$ cat src/rtl/aes_round_ctrl_pkg.sv
// Shared state encoding and round-count constants for the AES round sequencer.
package aes_ctrl_pkg;

  typedef enum logic [2:0] {
    ST_IDLE  = 3'd0,
    ST_INIT  = 3'd1,
    ST_ROUND = 3'd2,
    ST_FINAL = 3'd3,
    ST_HOLD  = 3'd4
  } ctrl_state_e;

  localparam int NR_AES128 = 10;
  localparam int NR_AES192 = 12;
  localparam int NR_AES256 = 14;

endpackage

$ cat src/rtl/aes_round_ctrl.sv
// Round sequencer for the AES cipher datapath: load handshake, round stepping,
// key-expansion strobes and a held output handshake. Control only, no data.
module aes_round_ctrl
  import aes_ctrl_pkg::*;
#(
  parameter int NR    = 10,
  parameter int CNT_W = $clog2(NR + 1)
) (
  input  logic             clk,
  input  logic             rst,
  input  logic             ld_valid,
  output logic             ld_ready,
  input  logic             out_ready,
  output logic             out_valid,
  input  logic             abort,
  output logic             ld_en,
  output logic             kexp_ld,
  output logic             kexp_en,
  output logic             round_en,
  output logic             init_round,
  output logic             last_round,
  output logic [CNT_W-1:0] round_cnt,
  output logic             busy,
  output logic             done
);

  localparam logic [CNT_W-1:0] CNT_LAST = CNT_W'(NR - 1);
  localparam logic [CNT_W-1:0] CNT_NR   = CNT_W'(NR);

  ctrl_state_e state;
  logic        accept;

  // A finished block in HOLD can be retired and the next one accepted in the same cycle.
  assign ld_ready   = (state == ST_IDLE) | ((state == ST_HOLD) & out_ready);
  assign accept     = ld_valid & ld_ready & ~abort;
  assign ld_en      = accept;
  assign kexp_ld    = accept;
  assign done       = (state == ST_HOLD) & out_ready & ~abort;

  assign busy       = (state == ST_INIT) | (state == ST_ROUND) | (state == ST_FINAL);
  assign round_en   = busy;
  assign kexp_en    = (state == ST_INIT) | (state == ST_ROUND);
  assign init_round = (state == ST_INIT);
  assign last_round = (state == ST_FINAL);
  assign out_valid  = (state == ST_HOLD);

  always_ff @(posedge clk or negedge rst) begin
    if (!rst) begin
      state     <= ST_IDLE;
      round_cnt <= '0;
    end else if (abort) begin
      state     <= ST_IDLE;
      round_cnt <= '0;
    end else begin
      case (state)
        ST_IDLE: begin
          round_cnt <= '0;
          if (accept) state <= ST_INIT;
        end
        ST_INIT: begin
          if (NR == 1) begin
            state     <= ST_FINAL;
            round_cnt <= CNT_NR;
          end else begin
            state     <= ST_ROUND;
            round_cnt <= CNT_W'(1);
          end
        end
        ST_ROUND: begin
          if (round_cnt == CNT_LAST) begin
            state     <= ST_FINAL;
            round_cnt <= CNT_NR;
          end else begin
            round_cnt <= round_cnt + CNT_W'(1);
          end
        end
        ST_FINAL: state <= ST_HOLD;
        ST_HOLD: begin
          if (out_ready) begin
            state     <= accept ? ST_INIT : ST_IDLE;
            round_cnt <= '0;
          end
        end
        default: begin
          state     <= ST_IDLE;
          round_cnt <= '0;
        end
      endcase
    end
  end

  a_cnt_range: assert property (@(posedge clk) disable iff (!rst) round_cnt <= CNT_NR);
  a_round_sel: assert property (@(posedge clk) disable iff (!rst) $onehot0({init_round, last_round}));
  a_out_hold:  assert property (@(posedge clk) disable iff (!rst) out_valid |-> (state == ST_HOLD));

endmodule

$ cat config.mk
export PLATFORM = ihp-sg13g2
export DESIGN_NAME = aes_round_ctrl
export DESIGN_NICKNAME = d
export VERILOG_FILES = /design/src/rtl/aes_round_ctrl_pkg.sv /design/src/rtl/aes_round_ctrl.sv
export SDC_FILE = /design/constraint.sdc
export NUM_CORES = 1
export LEC_CHECK = 0
export ABC_CLOCK_PERIOD_IN_PS = 1300
export BUFFER_PORTS_ARGS = -buffer_cell sg13g2_buf_2
export CORE_AREA = 22 22 85 88
export DETAILED_ROUTE_END_ITERATION = 12
export DIE_AREA = 0 0 107 110
export GPL_ROUTABILITY_DRIVEN = 0
export GPL_TIMING_DRIVEN = 1
export SKIP_LAST_GASP = 1
export SLEW_MARGIN = 20
export SYNTH_ARGS = -nofsm -noshare
export SYNTH_HDL_FRONTEND = slang
export SYNTH_SLANG_ARGS = --single-unit
export TNS_END_PERCENT = 10
$ cat constraint.sdc
create_clock -name clk -period 1.3 [get_ports clk]
set_clock_uncertainty 0.1 [all_clocks]
set_input_delay 0.13 -clock clk [delete_from_list [all_inputs] [get_ports clk]]
set_output_delay 0.13 -clock clk [all_outputs]
set_load 0.05 [all_outputs]
==> results of run 1 <==
-- final cells by class --
| class | instances | area share [%] |
|---|---|---|
| Clock inverter | 1 | 0.5607 |
| Inverter | 1 | 0.5607 |
| Multi-Input combinational cell | 40 | 42.43 |
| Timing Repair Buffer | 20 | 18.32 |
| Clock buffer | 3 | 2.804 |
| Sequential cell | 7 | 35.33 |
-- synthesized netlist by cell type --
master	number
nand3b_1	1
a22oi_1	1
nand2_1	1
a21o_1	4
nor2b_1	6
nor3_2	1
nand2b_1	5
xor2_1	2
a221oi_1	1
nor2_2	3
dfrbpq_1	7
xnor2_1	1
o21ai_1	2
nor2_1	5
buf_16	1
and2_1	5
inv_1	1
buf_1	2
nand3_1	1
a21oi_1	1
-- final timing paths --
| check | start | end | slack, ns | cells past startpoint |
|---|---|---|---|---|
| worst max-delay path | state[1]$_DFFE_PN0P_ | ld_en | 0.15 | 4 |
| worst min-delay path | abort | state[1]$_DFFE_PN0P_ | 0.07 | 2 |
| worst max register to register | state[2]$_DFFE_PN0P_ | round_cnt[1]$_DFFE_PN0P_ | 0.33 | 4 |
| worst min register to register | round_cnt[3]$_DFFE_PN0P_ | round_cnt[3]$_DFFE_PN0P_ | 0.25 | 1 |
| max in group asynchronous | rst | state[1]$_DFFE_PN0P_ | 0.96 | 1 |
| min in group asynchronous | rst | round_cnt[2]$_DFFE_PN0P_ | 0.12 | 1 |
-- cell families (layout without fill, tap and decap cells) --
kind of cell    count (synthesis)  after routing  share of synthesized area (%)
compound gates                  9              9                          12.69
xor+xnor                        3              3                          5.345
buf+inv                         4             25                          8.018
flops                           7              7                          42.10
simple gates                   28             28                          31.85
-- through the flow --
step	cell area (um^2)	hold WS (ns)	worst slack [ns]
floorplan	820.1	0.08988	0.00004208
global placement	938.0	0.2174	0.3561
detailed placement	938.0	0.2268	0.3214
CTS	970.7	0.06674	0.1404
global route	970.7	0.07314	0.06947
finish	970.7	0.06851	0.1512
-- worst reg2reg max path, delay by kind of cell (launching register included) --
kind	cells	stage delay [ns]
flip-flops	1	0.24
AO/OA/AOI/OAI	2	0.23
AND/OR/NAND/NOR	2	0.30
-- sequential cells by signal (all words and copies together), names as in the netlist --
| register | flops |
|---|---|
| state | 3 |
| round_cnt | 4 |
-- layer usage --
| layer | track usage (%) | up-vias | part of all wire (%) |
|---|---|---|---|
| Metal1 | - | 213 | - |
| Metal5 | 0 | - | 0 |
| Metal2 | 5.678 | 165 | 56 |
| Metal4 | 0 | 0 | 1.8 |
| Metal3 | 3.694 | 12 | 42 |
-- power groups by stage --
| stage | Clock (mW) | Combinational (mW) | Sequential (mW) |
|---|---|---|---|
| 3_3_place_gp | 0 | 0.176 | 0.327 |
| 4_1_cts | 0.100 | 0.177 | 0.325 |
| 6_report | 0.0970 | 0.174 | 0.325 |
| 2_1_floorplan | 0 | 0.138 | 0.332 |
| 5_1_grt | 0.107 | 0.187 | 0.327 |
| 3_5_place_dp | 0 | 0.176 | 0.329 |
==> qor.csv, run 1 <==
metric,value,unit
Yosys reg bits,7,
pwr/cell area,614.1,nW/um^2
sequential-to-total area share from yosys stat,42.10,%
first-pass GRT wire length,2728,um
global route overflow,0,
total track usage,2.291,%
H-tree depth,1,
Post-DRT Antenna Nets,0,
row count,17,
syn avg cell area,15.97,um^2
Crit-path slowest cell,dfrbpq_1,
Synth top area share,42.10,%
fin nets,78,
Synth Warn #,1,
crit-path max cell delay,0.25,ns
post-route insts no fill,72,
sw frac,30.60,%
Max clock buf depth,2,
Routed WL,1768,um
Metal4 WL,31,um
Post-CTS Hold Buffers,0,
"Arr. time, crit path",0.92,ns
Psw,182.4,uW
peak supply drop,3539,uV
Slew headroom,92.98,%
CP required,1.07,ns
Root Buffer,buf_2,
area delta synth->final,19.15,%
Pre-antenna DRT Iters,4,
crit path launch type,register,
RSZ-0062 raised after global routing,false,
Synthesized Nets,56,
vias per cell,5.417,
kind of critical path,reg2out,
Fin. Hold Viols,0,
Comb power frac,29.2,%
crit-path cells,nor2_2 > nor2b_2 > and2_2 > buf_2,
Worst-Margin Slew,0.1760,ns
die area,11770,um^2
Fillers,296,
Max Cap Viol,0,
ant diodes,0,
Die Span Y,110,um
Leak Pwr,193.2,nW
status,"complete, no violations",
Via Count,390,
Worst-path clk slew,0.04,ns
vias in the first global route,404,
CTS tree,built,
post_cts resized,0,
Routed WL per cell,24.56,um
max-fanout violation count,0,
setup TNS,0,ns
final setup violating endpoints,0,
core area,4041,um^2
"Cell Area, Synth",814.7,um^2
drc violations,0,
worst skew pair latency,0.15,ns
placed cells,68,
WL Metal2,986,um
final slew viol count,0,
largest net degree at the start of global routing,8,
share of cells above drive strength 1,37.50,%
dpl hpwl,1450,um
Tap Count,0,
Final Util,24.02,%
area of the multi-input gates,411.9,um^2
Final period util,88.37,%
port bufs,18,
initial DRC count,20,
Netlist cell types,20,
Pint,413.5,uW
Flop pwr share,54.5,%
initial antenna violation count,0,
Synth area leader,dfrbpq_1,
minimum clock period,1.149,ns
clock sinks,7,
routed wl Metal3,749,um
"delay-heaviest family, CP",simple AND/OR/NAND/NOR gates,
Clk pwr share,16.3,%
"most common cell after layout, fill and taps aside",buf_2,
Top Ports,19,
Starting Density,20.16,%
Horiz. Die Dim,107,um
Crit. End Element,primary output,
Synth Instances,51,
number of setup buffers added after CTS,0,
"top cells by area, synth","dfrbpq_1, nor2b_1, a21o_1",
worst path buffer plus inverter count,1,
Reg area,342.9,um^2
CTS Buf Count,3,
"commonest non-fill, non-tap cells in the layout","buf_2, dfrbpq_1, nor2_1, nand2b_1, nor2b_1",
Total Power,596.1,uW
Max Fclk,870.5,MHz
worst hold path type,in2reg,
"Max FO, Critical Path",7,
Power figures use the tool's default switching activity.
==> run 2, diff against run 1 <==
--- a/config.mk
+++ b/config.mk
@@ -8,7 +8,7 @@
 export ABC_CLOCK_PERIOD_IN_PS = 1300
 export BUFFER_PORTS_ARGS = -buffer_cell sg13g2_buf_2
-export CORE_AREA = 22 22 85 88
+export CORE_AREA = 18 18 81 84
 export DETAILED_ROUTE_END_ITERATION = 12
-export DIE_AREA = 0 0 107 110
+export DIE_AREA = 0 0 99 102
 export GPL_ROUTABILITY_DRIVEN = 0
 export GPL_TIMING_DRIVEN = 1
==> constraint.sdc (replaced) <==
create_clock -name clk -period 1.3 [get_ports clk]
set_clock_uncertainty 0.1 [all_clocks]
set_input_delay 0 -clock clk [delete_from_list [all_inputs] [get_ports clk]]
set_output_delay 0 -clock clk [all_outputs]
set_load 0.05 [all_outputs]
==> qor.csv, run 2 (synthesized netlist as in run 1, its figures left out) <==
metric,value,unit,change
status,"complete, no violations",,unchanged
area delta synth->final,31.63,%,was 19.15%
initial antenna violation count,0,,unchanged
global route overflow,0,,unchanged
Top reg by flops,round_cnt,,unchanged
fin nets,86,,was 78
Leak Pwr,187.2,nW,was 193.2 nW
total track usage,2.555,%,was 2.291%
post-route cell area,1072,um^2,was 970.7 um^2
Worst path most repeated cell,dlygate4sd3_1,,
CTS tree,built,,unchanged
"Max FO, Critical Path",5,,was 7
Final period util,96.17,%,was 88.37%
row count,17,,unchanged
pwr/cell area,573.9,nW/um^2,was 614.1 nW/um^2
Worst-path clk slew,0.04,ns,about the same
vias in the first global route,410,,was 404
kind of critical path,in2reg,,was reg2out
worst path buffer plus inverter count,4,,was 1
Crit-path slowest cell,dlygate4sd3_1,,was dfrbpq_1
vias per cell,5.063,,was 5.417
Total Power,615.4,uW,was 596.1 uW
ant diodes,0,,unchanged
Max Fclk,799.9,MHz,was 870.5 MHz
minimum clock period,1.250,ns,was 1.149 ns
Max clock buf depth,2,,unchanged
port bufs,18,,unchanged
Die Span Y,102,um,was 110 um
worst hold path type,in2out,,was in2reg
final setup violating endpoints,0,,unchanged
Worst-Margin Slew,0.1333,ns,was 0.1760 ns
"most common cell after layout, fill and taps aside",buf_2,,unchanged
biggest regs,"round_cnt: 4 flops, state: 3 flops",,unchanged
first-pass GRT wire length,2743,um,was 2728 um
Routed WL per cell,22.95,um,was 24.56 um
"delay-heaviest family, CP",buffers and inverters,,was simple AND/OR/NAND/NOR gates
largest net degree at the start of global routing,8,,unchanged
Crit. End Element,register,,was primary output
Pre-antenna DRT Iters,2,,was 4
H-tree depth,1,,unchanged
peak supply drop,1412,uV,was 3539 uV
clock sinks,7,,unchanged
Post-DRT Antenna Nets,0,,unchanged
crit-path max cell delay,0.39,ns,was 0.25 ns
Starting Density,20.32,%,was 20.16%
drc violations,0,,unchanged
placed cells,68,,unchanged
crit-path cells,dlygate4sd3_1 > buf_4 > nor2_2 > nand3b_1 > inv_1 > a221oi_1 > dlygate4sd3_1,,was nor2_2 > nor2b_2 > and2_2 > buf_2
final slew viol count,0,,unchanged
die area,10100,um^2,"was 11,770 um^2"
Via Count,405,,was 390
initial DRC count,25,,was 20
post-route insts no fill,80,,was 72
Tap Count,0,,unchanged
Root Buffer,buf_2,,unchanged
worst skew pair latency,0.15,ns,about the same
core area,4010,um^2,was 4041 um^2
Routed WL,1836,um,was 1768 um
CP required,1.23,ns,was 1.07 ns
CTS Buf Count,3,,unchanged
"Arr. time, crit path",1.18,ns,was 0.92 ns
max FFs per register,4,,unchanged
Final Util,26.74,%,was 24.02%
dpl hpwl,1370,um,was 1450 um
max-fanout violation count,0,,unchanged
Horiz. Die Dim,99,um,was 107 um
Slew headroom,94.68,%,was 92.98%
Fin. Hold Viols,0,,unchanged
placed instance area,936.2,um^2,was 938.0 um^2
share of cells above drive strength 1,35.00,%,was 37.50%
"commonest non-fill, non-tap cells in the layout","buf_2, buf_1",,"was buf_2, dfrbpq_1, nor2_1, nand2b_1, nor2b_1"
Top Ports,19,,unchanged
crit path launch type,input port,,was register
Max Cap Viol,0,,unchanged
## run 2: cell types whose count changed in the layout (fill, tap and decap cells not counted), moves of 2 or more
cell	previous run	this run
buf_1	2	6
dfrbpq_1	7	5
dfrbpq_2	0	2
dlygate4sd3_1	0	4
## run 2: area by class of cell
cell class | count | area [um^2]
fill | 288 | 2938
multi-input combinational | 40 | 410.1
sequential | 7 | 346.6
timing repair buffer | 28 | 277.6
clock buffer | 3 | 27.22
clock inverter | 1 | 5.443
inverter | 1 | 5.443
## run 2: per-stage QoR
stage | setup WS [ns] | setup TNS (ns) | hold WS [ns]
floorplan | 0.07111 | 0 | -0.04012
global placement | 0.3645 | 0 | 0.08653
detailed placement | 0.3289 | 0 | 0.09187
CTS | 0.007299 | 0 | 0.2517
global route | -0.01994 | -0.01994 | 0.2682
finish | 0.04980 | 0 | 0.2457
## run 2: where the power goes
part	switching, mW	total [mW]	internal (mW)
Sequential	0.0148	0.325	0.310
Combinational	0.122	0.190	0.0676
Clock	0.0524	0.101	0.0479
Total	0.189	0.615	0.426
## run 2: timing repair
item | 4_1_cts | 5_1_grt
gates resized for setup | 0 | 3
setup endpoints to repair | 0 | 1
setup buffers | 0 | 4
hold endpoints to repair | 7 | 0
hold buffers | 4 | 0
## run 2: layer usage
metal   global-route usage, %  wire length (um)  vias up
Metal2                  6.629              1159      172
Metal3                  3.865               670        4
Metal5                      0                 0        -
Metal4                      0                 7        0
Metal1                      -                 -      229
## run 2: worst paths after layout
kind	cells past startpoint	end	start	slack, ns
max in group asynchronous	2	state[0]$_DFFE_PN0P_	rst	0.72
setup / recovery	7	state[0]$_DFFE_PN0P_	abort	0.05
hold / removal	4	kexp_ld	ld_valid	0.25
setup reg to reg	5	state[0]$_DFFE_PN0P_	state[2]$_DFFE_PN0P_	0.09
hold reg to reg	1	round_cnt[3]$_DFFE_PN0P_	round_cnt[3]$_DFFE_PN0P_	0.25
min in group asynchronous	2	state[1]$_DFFE_PN0P_	rst	0.35
## run 2: worst reg2reg max path: stages (launching register included)
cell	delay [ns]
dfrbpq_2	0.21
buf_1	0.12
nand3b_1	0.11
inv_1	0.04
a221oi_1	0.12
dlygate4sd3_1	0.39
==> run 3, diff against run 2 <==
Settings changed: PLACE_DENSITY_LB_ADDON set to 0.15.
==> qor.csv, run 3 (synthesized netlist as in run 1, its figures left out) <==
metric,value,unit,change
status,"complete, no violations",,unchanged
initial antenna violation count,0,,unchanged
CP required,1.20,ns,was 1.23 ns
Slew headroom,93.28,%,was 94.68%
placed instance area,936.2,um^2,unchanged
Reg area,342.9,um^2,was 346.6 um^2
share of cells above drive strength 1,34.21,%,was 35.00%
Horiz. Die Dim,99,um,unchanged
worst hold slack,0.2507,ns,was 0.2457 ns
vias per cell,5.171,,was 5.063
biggest regs,"round_cnt: 4 flops, state: 3 flops",,unchanged
Total Power,600.9,uW,was 615.4 uW
pwr/cell area,581.1,nW/um^2,was 573.9 nW/um^2
worst r2r src,state[0]$_DFFE_PN0P_,,was state[2]$_DFFE_PN0P_
area of the multi-input gates,410.1,um^2,unchanged
Via Count,393,,was 405
placed cells,68,,unchanged
Max Fclk,1030,MHz,was 799.9 MHz
Leak Pwr,189.6,nW,was 187.2 nW
hold wc startpoint,round_cnt[3]$_DFFE_PN0P_,,was ld_valid
max FFs per register,4,,unchanged
die area,10100,um^2,unchanged
number of setup buffers added after CTS,0,,unchanged
Final Util,25.79,%,was 26.74%
post-route cell area,1034,um^2,was 1072 um^2
Comb power frac,29.9,%,was 30.8%
clock sinks,7,,unchanged
drc violations,0,,unchanged
largest net degree at the start of global routing,8,,unchanged
Psw,181.3,uW,was 189.5 uW
post-route insts no fill,76,,was 80
Clk pwr share,16.2,%,was 16.3%
"most common cell after layout, fill and taps aside",buf_2,,unchanged
Top reg by flops,round_cnt,,unchanged
"commonest non-fill, non-tap cells in the layout","buf_2, dfrbpq_1",,"was buf_2, buf_1"
initial DRC count,13,,was 25
"Arr. time, crit path",0.87,ns,was 1.18 ns
Flop pwr share,53.9,%,was 52.8%
RSZ-0062 raised after global routing,false,,
post-route setup slack,0.3294,ns,was 0.04980 ns
peak supply drop,1462,uV,was 1412 uV
r2r setup slk,0.34,ns,was 0.09 ns
Pint,419.4,uW,was 425.7 uW
global route overflow,0,,unchanged
Max clock buf depth,2,,unchanged
first-pass GRT wire length,2592,um,was 2743 um
Starting Density,20.32,%,unchanged
minimum clock period,0.9706,ns,was 1.250 ns
crit-path max cell delay,0.24,ns,was 0.39 ns
ant diodes,0,,unchanged
Root Buffer,buf_2,,unchanged
Top Ports,19,,unchanged
Fillers,290,,was 288
total track usage,2.461,%,was 2.555%
area delta synth->final,26.95,%,was 31.63%
setup TNS,0,ns,unchanged
Die Span Y,102,um,unchanged
sw frac,30.17,%,was 30.79%
Tap Count,0,,unchanged
final setup violating endpoints,0,,unchanged
worst slack at placement,0.3584,ns,was 0.3289 ns
Final period util,74.66,%,was 96.17%
fin nets,82,,was 86
worst hold path type,reg2reg,,was in2out
"Max FO, Critical Path",7,,was 5
worst skew pair latency,0.15,ns,about the same
crit path from,state[1]$_DFFE_PN0P_,,was abort
H-tree depth,1,,unchanged
Worst-Margin Slew,0.1685,ns,was 0.1333 ns
CTS tree,built,,unchanged
Post-DRT Antenna Nets,0,,unchanged
Crit. End Element,primary output,,was register
crit-path cells,nor2_2 > nor2b_2 > and2_1 > buf_2,,was dlygate4sd3_1 > buf_4 > nor2_2 > nand3b_1 > inv_1 > a221oi_1 > dlygate4sd3_1
row count,17,,unchanged
port bufs,18,,unchanged
Routed WL per cell,21.45,um,was 22.95 um
kind of critical path,reg2out,,was in2reg
Pre-antenna DRT Iters,2,,unchanged
Post-CTS Hold Buffers,4,,unchanged
dpl hpwl,1305,um,was 1370 um
CTS Buf Count,3,,unchanged
max-fanout violation count,0,,unchanged
Fin. Hold Viols,0,,unchanged
Routed WL,1630,um,was 1836 um
core area,4010,um^2,unchanged
crit path launch type,register,,was input port
Max Cap Viol,0,,unchanged
Worst-path clk slew,0.05,ns,was 0.04 ns
Crit-path slowest cell,dfrbpq_1,,was dlygate4sd3_1
vias in the first global route,402,,was 410
final slew viol count,0,,unchanged
post_cts resized,0,,unchanged
## run 3: cell types whose count changed in the layout (fill, tap and decap cells not counted), sizes merged
| cell | previous run | this run |
|---|---|---|
| buf | 27 | 23 |
## run 3: per-layer routing
| layer | wire length [um] | up-vias | track usage [%] |
|---|---|---|---|
| Metal5 | 0 | - | 0 |
| Metal4 | 0 | 0 | 0 |
| Metal1 | - | 221 | - |
| Metal2 | 1106 | 172 | 7.381 |
| Metal3 | 523 | 0 | 2.936 |
## run 3: cell type report
type	instances	share of cell area (%)
Inverter	1	0.5263
Clock buffer	3	2.632
Timing Repair Buffer	24	23.51
Multi-Input combinational cell	40	39.65
Clock inverter	1	0.5263
Sequential cell	7	33.16
## run 3: final timing paths
check,cells past startpoint,endpoint
setup / recovery,4,ld_en
min in group asynchronous,2,round_cnt[3]$_DFFE_PN0P_
hold / removal,1,round_cnt[3]$_DFFE_PN0P_
hold reg to reg,1,round_cnt[3]$_DFFE_PN0P_
setup reg to reg,4,round_cnt[0]$_DFFE_PN0P_
max in group asynchronous,2,round_cnt[0]$_DFFE_PN0P_
## run 3: critical path, delay by kind of cell (launching register included)
kind / cells / cell delay, ns
AND/OR/NAND/NOR: 3 / 0.33
buffers and inverters: 1 / 0.15
flip-flops: 1 / 0.24
## run 3: power by group through the flow
stage / Combinational (mW) / Sequential (mW) / Clock [mW]
after CTS: 0.183 / 0.324 / 0.102
after detailed placement: 0.175 / 0.328 / 0
after global placement: 0.177 / 0.329 / 0
after global routing: 0.192 / 0.325 / 0.116
after floorplan: 0.138 / 0.332 / 0
final: 0.180 / 0.324 / 0.0973
